### src/rtl/dmux_4way_if.sv
// Producer/consumer bus for dmux_4way: one input word with select, four gated output channels.
interface dmux_4way_if #(
  parameter int unsigned WIDTH = 1
);
  logic [WIDTH-1:0] in;
  logic [1:0]       sel;
  logic             in_valid;
  logic             in_ready;
  logic [WIDTH-1:0] out0;
  logic [WIDTH-1:0] out1;
  logic [WIDTH-1:0] out2;
  logic [WIDTH-1:0] out3;
  logic [3:0]       out_valid;
  logic [3:0]       out_ready;

  modport master (
    output in, sel, in_valid, out_ready,
    input  in_ready, out0, out1, out2, out3, out_valid
  );

  modport slave (
    input  in, sel, in_valid, out_ready,
    output in_ready, out0, out1, out2, out3, out_valid
  );
endinterface

### src/rtl/dmux_4way.sv
// Registered 1-to-4 demultiplexer with per-channel one-entry output registers.
// Optional per-channel saturating accept counters when DMUX4WAY_STATS_EN is defined.
module dmux_4way #(
  parameter int unsigned WIDTH = 1,
  parameter int unsigned CNT_W = 16
) (
  input  logic             clk,
  input  logic             rst_n,
`ifdef DMUX4WAY_STATS_EN
  input  logic             clr_cnt,
  output logic [CNT_W-1:0] cnt0,
  output logic [CNT_W-1:0] cnt1,
  output logic [CNT_W-1:0] cnt2,
  output logic [CNT_W-1:0] cnt3,
`endif
  dmux_4way_if.slave       bus
);

  logic [WIDTH-1:0] r_data  [4];
  logic [3:0]       r_valid;
  logic [WIDTH-1:0] w_out   [4];
  logic             w_in_ready;
  logic             w_accept;
  logic [3:0]       w_load;
  logic [3:0]       w_drain;

  // Readiness depends only on the selected channel, so a blocked channel never stalls the others.
  assign w_in_ready = ~r_valid[bus.sel] | bus.out_ready[bus.sel];
  assign w_accept   = bus.in_valid & w_in_ready;
  assign w_load     = {4{w_accept}} & (4'b0001 << bus.sel);
  assign w_drain    = r_valid & bus.out_ready;

  always_ff @(posedge clk or negedge rst_n) begin
    if (!rst_n) begin
      r_valid <= '0;
      for (int k = 0; k < 4; k++) r_data[k] <= '0;
    end else begin
      for (int k = 0; k < 4; k++) begin
        if (w_load[k]) begin
          r_data[k]  <= bus.in;
          r_valid[k] <= 1'b1;
        end else if (w_drain[k]) begin
          r_data[k]  <= '0;
          r_valid[k] <= 1'b0;
        end
      end
    end
  end

  always_comb begin
    for (int k = 0; k < 4; k++) begin
      w_out[k] = r_valid[k] ? r_data[k] : '0;
    end
  end

  assign bus.in_ready  = w_in_ready;
  assign bus.out_valid = r_valid;
  assign bus.out0      = w_out[0];
  assign bus.out1      = w_out[1];
  assign bus.out2      = w_out[2];
  assign bus.out3      = w_out[3];

`ifdef DMUX4WAY_STATS_EN
  logic [CNT_W-1:0] r_cnt [4];

  // Clear wins over a same-cycle increment; counters stick at all-ones.
  always_ff @(posedge clk or negedge rst_n) begin
    if (!rst_n) begin
      for (int k = 0; k < 4; k++) r_cnt[k] <= '0;
    end else begin
      for (int k = 0; k < 4; k++) begin
        if (clr_cnt) begin
          r_cnt[k] <= '0;
        end else if (w_load[k] && (r_cnt[k] != {CNT_W{1'b1}})) begin
          r_cnt[k] <= r_cnt[k] + 1'b1;
        end
      end
    end
  end

  assign cnt0 = r_cnt[0];
  assign cnt1 = r_cnt[1];
  assign cnt2 = r_cnt[2];
  assign cnt3 = r_cnt[3];
`endif

endmodule

### src/flat_wrapper.sv
// flat-port wrapper written by rule: the top's interface ports become plain ports
module dmux_4way_flat 
#(
  parameter int unsigned WIDTH = 1,
  parameter int unsigned CNT_W = 16
)
  (clk, rst_n, bus_in, bus_sel, bus_in_valid, bus_out_ready, bus_in_ready, bus_out0, bus_out1, bus_out2, bus_out3, bus_out_valid);
  dmux_4way_if #(.WIDTH(WIDTH)) bus_i ();
  input  logic clk;
  input  logic rst_n;
  input wire logic [$bits(bus_i.in)-1:0] bus_in;
  input wire logic [$bits(bus_i.sel)-1:0] bus_sel;
  input wire logic [$bits(bus_i.in_valid)-1:0] bus_in_valid;
  input wire logic [$bits(bus_i.out_ready)-1:0] bus_out_ready;
  output wire logic [$bits(bus_i.in_ready)-1:0] bus_in_ready;
  output wire logic [$bits(bus_i.out0)-1:0] bus_out0;
  output wire logic [$bits(bus_i.out1)-1:0] bus_out1;
  output wire logic [$bits(bus_i.out2)-1:0] bus_out2;
  output wire logic [$bits(bus_i.out3)-1:0] bus_out3;
  output wire logic [$bits(bus_i.out_valid)-1:0] bus_out_valid;
  assign bus_i.in = bus_in;
  assign bus_i.sel = bus_sel;
  assign bus_i.in_valid = bus_in_valid;
  assign bus_i.out_ready = bus_out_ready;
  assign bus_in_ready = bus_i.in_ready;
  assign bus_out0 = bus_i.out0;
  assign bus_out1 = bus_i.out1;
  assign bus_out2 = bus_i.out2;
  assign bus_out3 = bus_i.out3;
  assign bus_out_valid = bus_i.out_valid;
  dmux_4way #(.WIDTH(WIDTH), .CNT_W(CNT_W)) u_core (.clk(clk), .rst_n(rst_n), .bus(bus_i));
endmodule
### config.mk
export PLATFORM = asap7
export DESIGN_NAME = dmux_4way_flat
export DESIGN_NICKNAME = d
export VERILOG_FILES = /design/src/rtl/dmux_4way_if.sv /design/src/rtl/dmux_4way.sv /design/src/flat_wrapper.sv
export SDC_FILE = /design/constraint.sdc
export NUM_CORES = 1
export LEC_CHECK = 0
export BUFFER_PORTS_ARGS = -buffer_cell BUFx2_ASAP7_75t_R
export CAP_MARGIN = 20
export CORE_AREA = 1.2 1.2 5.3 5.5
export CORNER = WC
export DETAILED_ROUTE_END_ITERATION = 8
export DIE_AREA = 0 0 6.5 6.7
export PLACE_DENSITY = 0.7
export SETUP_SLACK_MARGIN = 5.0
export SYNTH_ARGS = -nofsm -noshare
export SYNTH_HDL_FRONTEND = slang
export SYNTH_SLANG_ARGS = --single-unit
### constraint.sdc
# times in ps, capacitances in fF
create_clock -name clk -period 364 [get_ports clk]
set_input_delay 36.4 -clock clk [delete_from_list [all_inputs] [get_ports clk]]
set_output_delay 36.4 -clock clk [all_outputs]
set_load 2 [all_outputs]
==> results.sh, run 1 <==
export IMPL_status="completed"
export IMPL_synth_comb_area_leader="simple AND/OR/NAND/NOR gates"
export IMPL_fin_tns_setup_ps=0
export IMPL_synthSimpleGateAreaFrac_pct=29.0
export IMPL_initial_core_util_pct=42.9
export IMPL_wl_m2_um=55
export IMPL_drive_above_1_share_pct=47.0
export IMPL_first_global_vias=588
export IMPL_p_clk_share_pct=26.4
export IMPL_clk_latency_ps=54
export IMPL_cts_tree="done"
export IMPL_via_per_inst=5.49
export IMPL_synth_compound_area_share_pct=23.0
export IMPL_dp_hpwl_um=118
export IMPL_drv_slew=0
export IMPL_critPathLaunchType="flop"
export IMPL_maxCapViolations=0
export IMPL_min_period_ps=359
export IMPL_num_antenna_cells=0
export IMPL_die_x_um=6.50
export IMPL_dieArea_um2=43.6
export IMPL_clock_sinks=8
export IMPL_swShare_pct=33.6
export IMPL_drt_iter0_drc=7
export IMPL_row_count=15
export IMPL_synth_top_area_share_pct=43.1
export IMPL_dr_wl_m4_um=11
export IMPL_slew_headroom_pct=76.4
export IMPL_cts_buffers=3
export IMPL_fin_area_um2=10.1
export IMPL_cp_end_kind="primary output"
export IMPL_worstPathMaxFanout=2
export IMPL_yosysUniqueCellTypes=19
export IMPL_grtUsageTotal_pct=4.55
export IMPL_dr_total_vias=620
export IMPL_intPower_w=0.0000331
export IMPL_top_layer="M5"
export IMPL_placed_cells_incl_taps=107
export IMPL_layout_cells_non_filler=113
export IMPL_final_nets=95
export IMPL_ys_seq_area_share_pct=43.1
export IMPL_dpl_cell_area_um2=9.61
export IMPL_syn_to_final_growth_pct=43.7
export IMPL_port_buffer_count=18
export IMPL_crit_start="u_core.bus.out_valid[1]"
export IMPL_synth_top_cell_by_area="DFFASRHQNx1"
export IMPL_finalSetupViolations=0
export IMPL_io_pin_count=19
export IMPL_grt_max_degree=9
export IMPL_synthCells=51
export IMPL_wl_m3_um=70
export IMPL_cp_slowest_cell="DFFASRHQNx1"
export IMPL_min_from="bus_sel[0]"
export IMPL_required_ps=328
export IMPL_drc=0
export IMPL_synth_area_per_cell_um2=0.138
export IMPL_wirelength_um=148
export IMPL_sequentialPowerShare_pct=41.8
export IMPL_synth_area_um2=7.04
export IMPL_finalClockSkew_ps=0.0483
export IMPL_clk_pin_slew_ps=24
export IMPL_timing_hold_ws_ps=8.16
export IMPL_hold_viol_final=0
export IMPL_place_gp_congestion=0.458
export IMPL_power_net_switching_w=0.0000168
export IMPL_r2r_start="u_core.bus.out_valid[0]"
export IMPL_critPathKind="flop to primary output"
export IMPL_arrival_ps=323
export IMPL_synth_xor_area_share_pct=0
export IMPL_synth_area_leaders="DFFASRHQNx1, NOR2x1, OR2x2, AOI221x1, OA211x2"
export IMPL_root_buffer="BUFx2"
export IMPL_grt_pass1_wl_um=247
export IMPL_cp_cell_sequence="OR3x1 > OA211x2 > AO21x2 > BUFx6f"
export IMPL_power_density_nw_per_um2=4940
export IMPL_synth_fa_ha_area_share_pct=0
export IMPL_max_freq_mhz=2790
export IMPL_tightest_slew_ps=75.6
export IMPL_avgRoutedWirePerCell_um=1.31
export IMPL_clock_path_buffers=2
export IMPL_nFillCells=98
export IMPL_period_share_pct=98.6
export IMPL_rsz0062_at_grt="yes"
export IMPL_ys_ff_latch=8
export IMPL_drtPass1Iterations=2
export IMPL_htreeDepth=1
export IMPL_yosysWarnings=1
export IMPL_fp_dieH_um=6.70
export IMPL_hp_class="primary input to flop"
export IMPL_ir_worst_vdd_v=0.00131
export IMPL_grt_ovfl_total=0
export IMPL_core_um2=16.4
export IMPL_drtAntennaViolNets=0
export IMPL_combPwrFrac_pct=31.8
export IMPL_p_leak_nw=97.0
export IMPL_cpPeakStageDelay_ps=93
==> power groups by stage <==
| stage | combinational [W] | clock [W] | sequential, W |
|---|---|---|---|
| after floorplan | 0.00000919 | 0 | 0.0000213 |
| after global placement | 0.0000149 | 0 | 0.0000213 |
| after detailed placement | 0.0000149 | 0 | 0.0000214 |
| after CTS | 0.0000158 | 0.0000135 | 0.0000209 |
| after global routing | 0.0000170 | 0.0000142 | 0.0000211 |
| final | 0.0000159 | 0.0000132 | 0.0000209 |
==> flip-flops by register name, indices dropped and copies added (netlist names) <==
register,flops
u_core.bus.out_valid,4
u_core.r_data,4
==> timing repair <==
action                                  4_1_cts  5_1_grt
setup buffers                                 1        0
endpoints found under the setup margin        1        1
hold buffers                                  1        1
pin swaps                                     1        1
resized for setup                             2        0
hold endpoints to repair                      8        2
==> kinds of logic (layout without fill, tap and decap cells) <==
| group | Yosys count | in the layout |
|---|---|---|
| compound gates | 13 | 13 |
| buf+inv | 7 | 32 |
| flops | 8 | 8 |
| other cells | 1 | 8 |
| simple gates | 22 | 22 |
==> path summary, 6_finish.rpt <==
| kind | end | slack (ps) | depth (start not counted) |
|---|---|---|---|
| worst max-delay path | bus_in_ready | 5 | 4 |
| worst min-delay path | u_core.bus.out_valid[2] | 8 | 2 |
| worst max register to register | u_core.r_data[3] | 88 | 3 |
| worst min register to register | u_core.bus.out_valid[3] | 104 | 2 |
| max in group asynchronous | u_core.bus.out_valid[0] | 321 | 3 |
| min in group asynchronous | u_core.bus.out_valid[3] | 24 | 3 |
==> layout make-up <==
class / instances / area (um^2) / share of cell area, %
Clock buffer: 3 / 0.219 / 2.16
Inverter: 7 / 0.306 / 3.03
Multi-Input combinational cell: 35 / 3.66 / 36.2
Sequential cell: 8 / 3.03 / 30.0
Tap cell: 30 / 0.875 / 8.65
Tie cell: 8 / 0.350 / 3.46
Timing Repair Buffer: 22 / 1.68 / 16.6
==> placed cells by master, fill, tap and decap left out <==
cell	count
OR5x1	1
OA21x2	2
NAND2x1	2
AND3x1	2
BUFx6f	1
AO21x2	1
OA211x2	3
AOI221x1	2
BUFx2	24
AOI21x1	2
AND5x1	1
OAI21x1	2
OR2x2	6
OR4x2	1
TIEHIx1	8
INVx1	7
DFFASRHQNx1	8
AND4x2	1
AO21x1	1
OR3x1	2
NOR2x1	6
==> per-stage QoR <==
stage / setup slack, ps / power, W / util (%)
final: 4.94 / 0.0000500 / 61.7
after global placement: 56.9 / 0.0000362 / 58.6
after CTS: 3.34 / 0.0000503 / 61.2
after floorplan: 71.4 / 0.0000305 / -
after detailed placement: 55.7 / 0.0000363 / 58.6
after global routing: -5.38 / 0.0000522 / 61.7
==> critical path, delay by kind of cell (launching register included) <==
family | cells | cell delay (ps)
buf+inv | 1 | 27
flops | 1 | 93
simple gates | 1 | 51
compound gates | 2 | 96
==> synth_stat cells <==
library cell and count:
AND3x1 2, AND4x2 1, AND5x1 1, AO21x1 1, AO21x2 1, AOI21x1 2, AOI221x1 2, DFFASRHQNx1 8
INVx1 7, NAND2x1 2, NOR2x1 6, OA211x2 3, OA21x2 2, OAI21x1 2, OR2x2 6, OR3x1 2
OR4x2 1, OR5x1 1, TIEHIx1 1
==> metal layers <==
metal	vias up	track usage (%)
M5	0	2.88
M3	42	8.54
M2	327	9.31
M4	16	1.75
M7	-	0
M1	235	-
M6	0	0
No activity file was read; power rests on OpenSTA's default activity.
==> inputs of run 2 (changes only) <==
- CORE_AREA: 1.2 1.2 5.3 5.5 -> unset
- CORE_MARGIN: unset -> 1.2
- CORE_UTILIZATION: unset -> 44
- DIE_AREA: 0 0 6.5 6.7 -> unset
- PLACE_DENSITY: 0.7 -> 0.75
- clock period: 364 -> 330 ps (I/O delays scaled with it)
==> run 2 against run 1 <==
Net effect:
- power increased by 11%
- utilization increased by 6.3 points
- clock skew about the same
- combinational power increased by 13%
- non-clock buffer count increased by 1
- clock-buffer cell count unchanged
- via count increased by 1.5%
- critical path depth unchanged
- the run now ends with setup timing unresolved
- die area decreased by 5.9%
- first-iteration DRC count decreased by 100%
- critical path type unchanged
- clock power increased by 11%
==> results.sh, run 2 (synthesized netlist as in run 1, its figures left out) <==
export IMPL_status="finished with violations"
export IMPL_violations="setup timing"
export IMPL_multi_input_area_um2=3.66
export IMPL_drc=0
export IMPL_sequentialPowerShare_pct=41.3
export IMPL_clock_path_buffers=2
export IMPL_finalClockSkew_ps=0.0759
export IMPL_initial_core_util_pct=47.3
export IMPL_drtPass1Iterations=1
export IMPL_fp_dieH_um=6.40
export IMPL_hold_viol_final=0
export IMPL_ir_worst_vdd_v=0.00141
export IMPL_min_from="bus_sel[0]"
export IMPL_slew_headroom_pct=75.4
export IMPL_drive_above_1_share_pct=47.6
export IMPL_num_antenna_cells=0
export IMPL_arrival_ps=324
export IMPL_drt_iter0_drc=0
export IMPL_postCtsSetupBuffers=0
export IMPL_die_x_um=6.40
export IMPL_worstPathMaxFanout=2
export IMPL_cts_buffers=3
export IMPL_min_to="u_core.bus.out_valid[2]"
export IMPL_min_period_ps=357
export IMPL_critPathKind="flop to primary output"
export IMPL_clk_pin_slew_ps=25
export IMPL_root_buffer="BUFx2"
export IMPL_cp_end_kind="primary output"
export IMPL_cts_tree="done"
export IMPL_swShare_pct=33.7
export IMPL_grtUsageTotal_pct=4.96
export IMPL_grt_max_degree=9
export IMPL_htreeDepth=1
export IMPL_first_global_vias=610
export IMPL_port_buffer_count=18
export IMPL_core_um2=14.9
export IMPL_io_pin_count=19
export IMPL_clock_sinks=8
export IMPL_syn_to_final_growth_pct=43.9
export IMPL_required_ps=297
export IMPL_worstRegToRegCells=3
export IMPL_final_common_cell="BUFx2"
export IMPL_combPwrFrac_pct=32.2
export IMPL_finalSetupViolations=1
export IMPL_p_clk_share_pct=26.5
export IMPL_postLayoutCoreUtil_pct=68.0
export IMPL_dp_hpwl_um=119
export IMPL_timing_rr_end="u_core.r_data[3]"
export IMPL_maxCapViolations=0
export IMPL_whs_path_depth=2
export IMPL_drv_slew=0
export IMPL_r2r_start="u_core.bus.out_valid[0]"
export IMPL_cp_cell_sequence="OR3x1 > OA211x2 > AO21x2 > BUFx6f"
export IMPL_cpPeakStageDelay_ps=93
export IMPL_power_net_switching_w=0.0000187
export IMPL_regArea_um2=3.03
export IMPL_fin_ws_ps=-27.0
export IMPL_avgRoutedWirePerCell_um=1.35
export IMPL_grt_ovfl_total=0
export IMPL_place_gp_congestion=0.510
export IMPL_max_freq_mhz=2800
export IMPL_intPower_w=0.0000367
export IMPL_row_count=14
export IMPL_clk_latency_ps=55
export IMPL_wirelength_um=151
export IMPL_rsz0062_at_grt="yes"
export IMPL_dieArea_um2=41.0
export IMPL_nFillCells=88
export IMPL_period_share_pct=108
export IMPL_final_nets=96
export IMPL_p_leak_nw=98.0
export IMPL_dr_total_vias=629
export IMPL_layout_common_cells="BUFx2, DFFASRHQNx1, TIEHIx1"
export IMPL_grt_pass1_wl_um=259
export IMPL_via_per_inst=5.62
export IMPL_critPathLaunchType="flop"
export IMPL_place_ws_ps=32.8
export IMPL_power_density_nw_per_um2=5470
export IMPL_cp_slowest_cell="DFFASRHQNx1"
export IMPL_drtAntennaViolNets=0
export IMPL_hp_class="primary input to flop"
export IMPL_tightest_slew_ps=78.7
export IMPL_r2r_slack_ps=53
==> run 2: cell count changes in the layout (fill, tap and decap cells not counted) <==
cell / change
BUFx2: +1
==> run 2: final cells by class <==
cell class	instances	share of cell area, %
inverter	7	3.02
tap	28	8.06
timing repair buffer	23	17.3
tie	8	3.45
multi-input combinational	35	36.1
sequential	8	29.9
clock buffer	3	2.16
==> run 2: routing by layer <==
metal  wire [um]  track usage [%]  vias up
M6             0                0        0
M1             -                -      238
M2            50             10.1      325
M4            15             2.34       14
M7             0                0        -
M3            75             9.27       52
M5             9             2.72        0
==> run 2: critical path, delay by kind of cell (launching register included) <==
kind / cells / cell delay [ps]
buffers and inverters: 1 / 27
AOI/OAI and AO/OA: 2 / 97
and+or+nand+nor: 1 / 53
DFF: 1 / 93
==> run 2: worst max-delay path by stage <==
stage	endpoint	cells after the start	slack, ps	startpoint
2_1_floorplan	bus_in_ready	3	41	u_core.bus.out_valid[1]
4_1_cts	bus_in_ready	4	-27	u_core.bus.out_valid[1]
6_report	bus_in_ready	4	-27	u_core.bus.out_valid[1]
3_5_place_dp	bus_in_ready	4	33	u_core.bus.out_valid[1]
5_1_grt	bus_in_ready	4	-39	u_core.bus.out_valid[1]
3_3_place_gp	bus_in_ready	4	33	u_core.bus.out_valid[1]
==> run 2: power by group through the flow <==
stage / Sequential, W / Combinational, W / Clock (W)
after global routing: 0.0000231 / 0.0000189 / 0.0000161
final: 0.0000229 / 0.0000179 / 0.0000147
after floorplan: 0.0000235 / 0.0000101 / 0
after global placement: 0.0000232 / 0.0000171 / 0
after detailed placement: 0.0000233 / 0.0000172 / 0
after CTS: 0.0000230 / 0.0000179 / 0.0000150
==> run 2: per-stage QoR <==
step           instances  setup TNS (ps)  hold WS, ps  total power (W)  cell area, um^2
2_1_floorplan         58               0         4.75        0.0000336             7.35
3_3_place_gp         107               0         37.3        0.0000404             9.70
3_5_place_dp         107               0         37.8        0.0000405             9.70
4_1_cts              112           -26.6         1.54        0.0000559             10.1
5_1_grt              112           -39.2        0.811        0.0000581             10.1
6_report             112           -27.0         2.87        0.0000555             10.1
==> run 2: repair_timing <==
action | 4_1_cts | 5_1_grt
resized for setup | 2 | 0
endpoints found under the hold margin | 8 | 0
pin swaps | 1 | 1
hold buffers | 2 | 0
setup endpoints to repair | 1 | 1
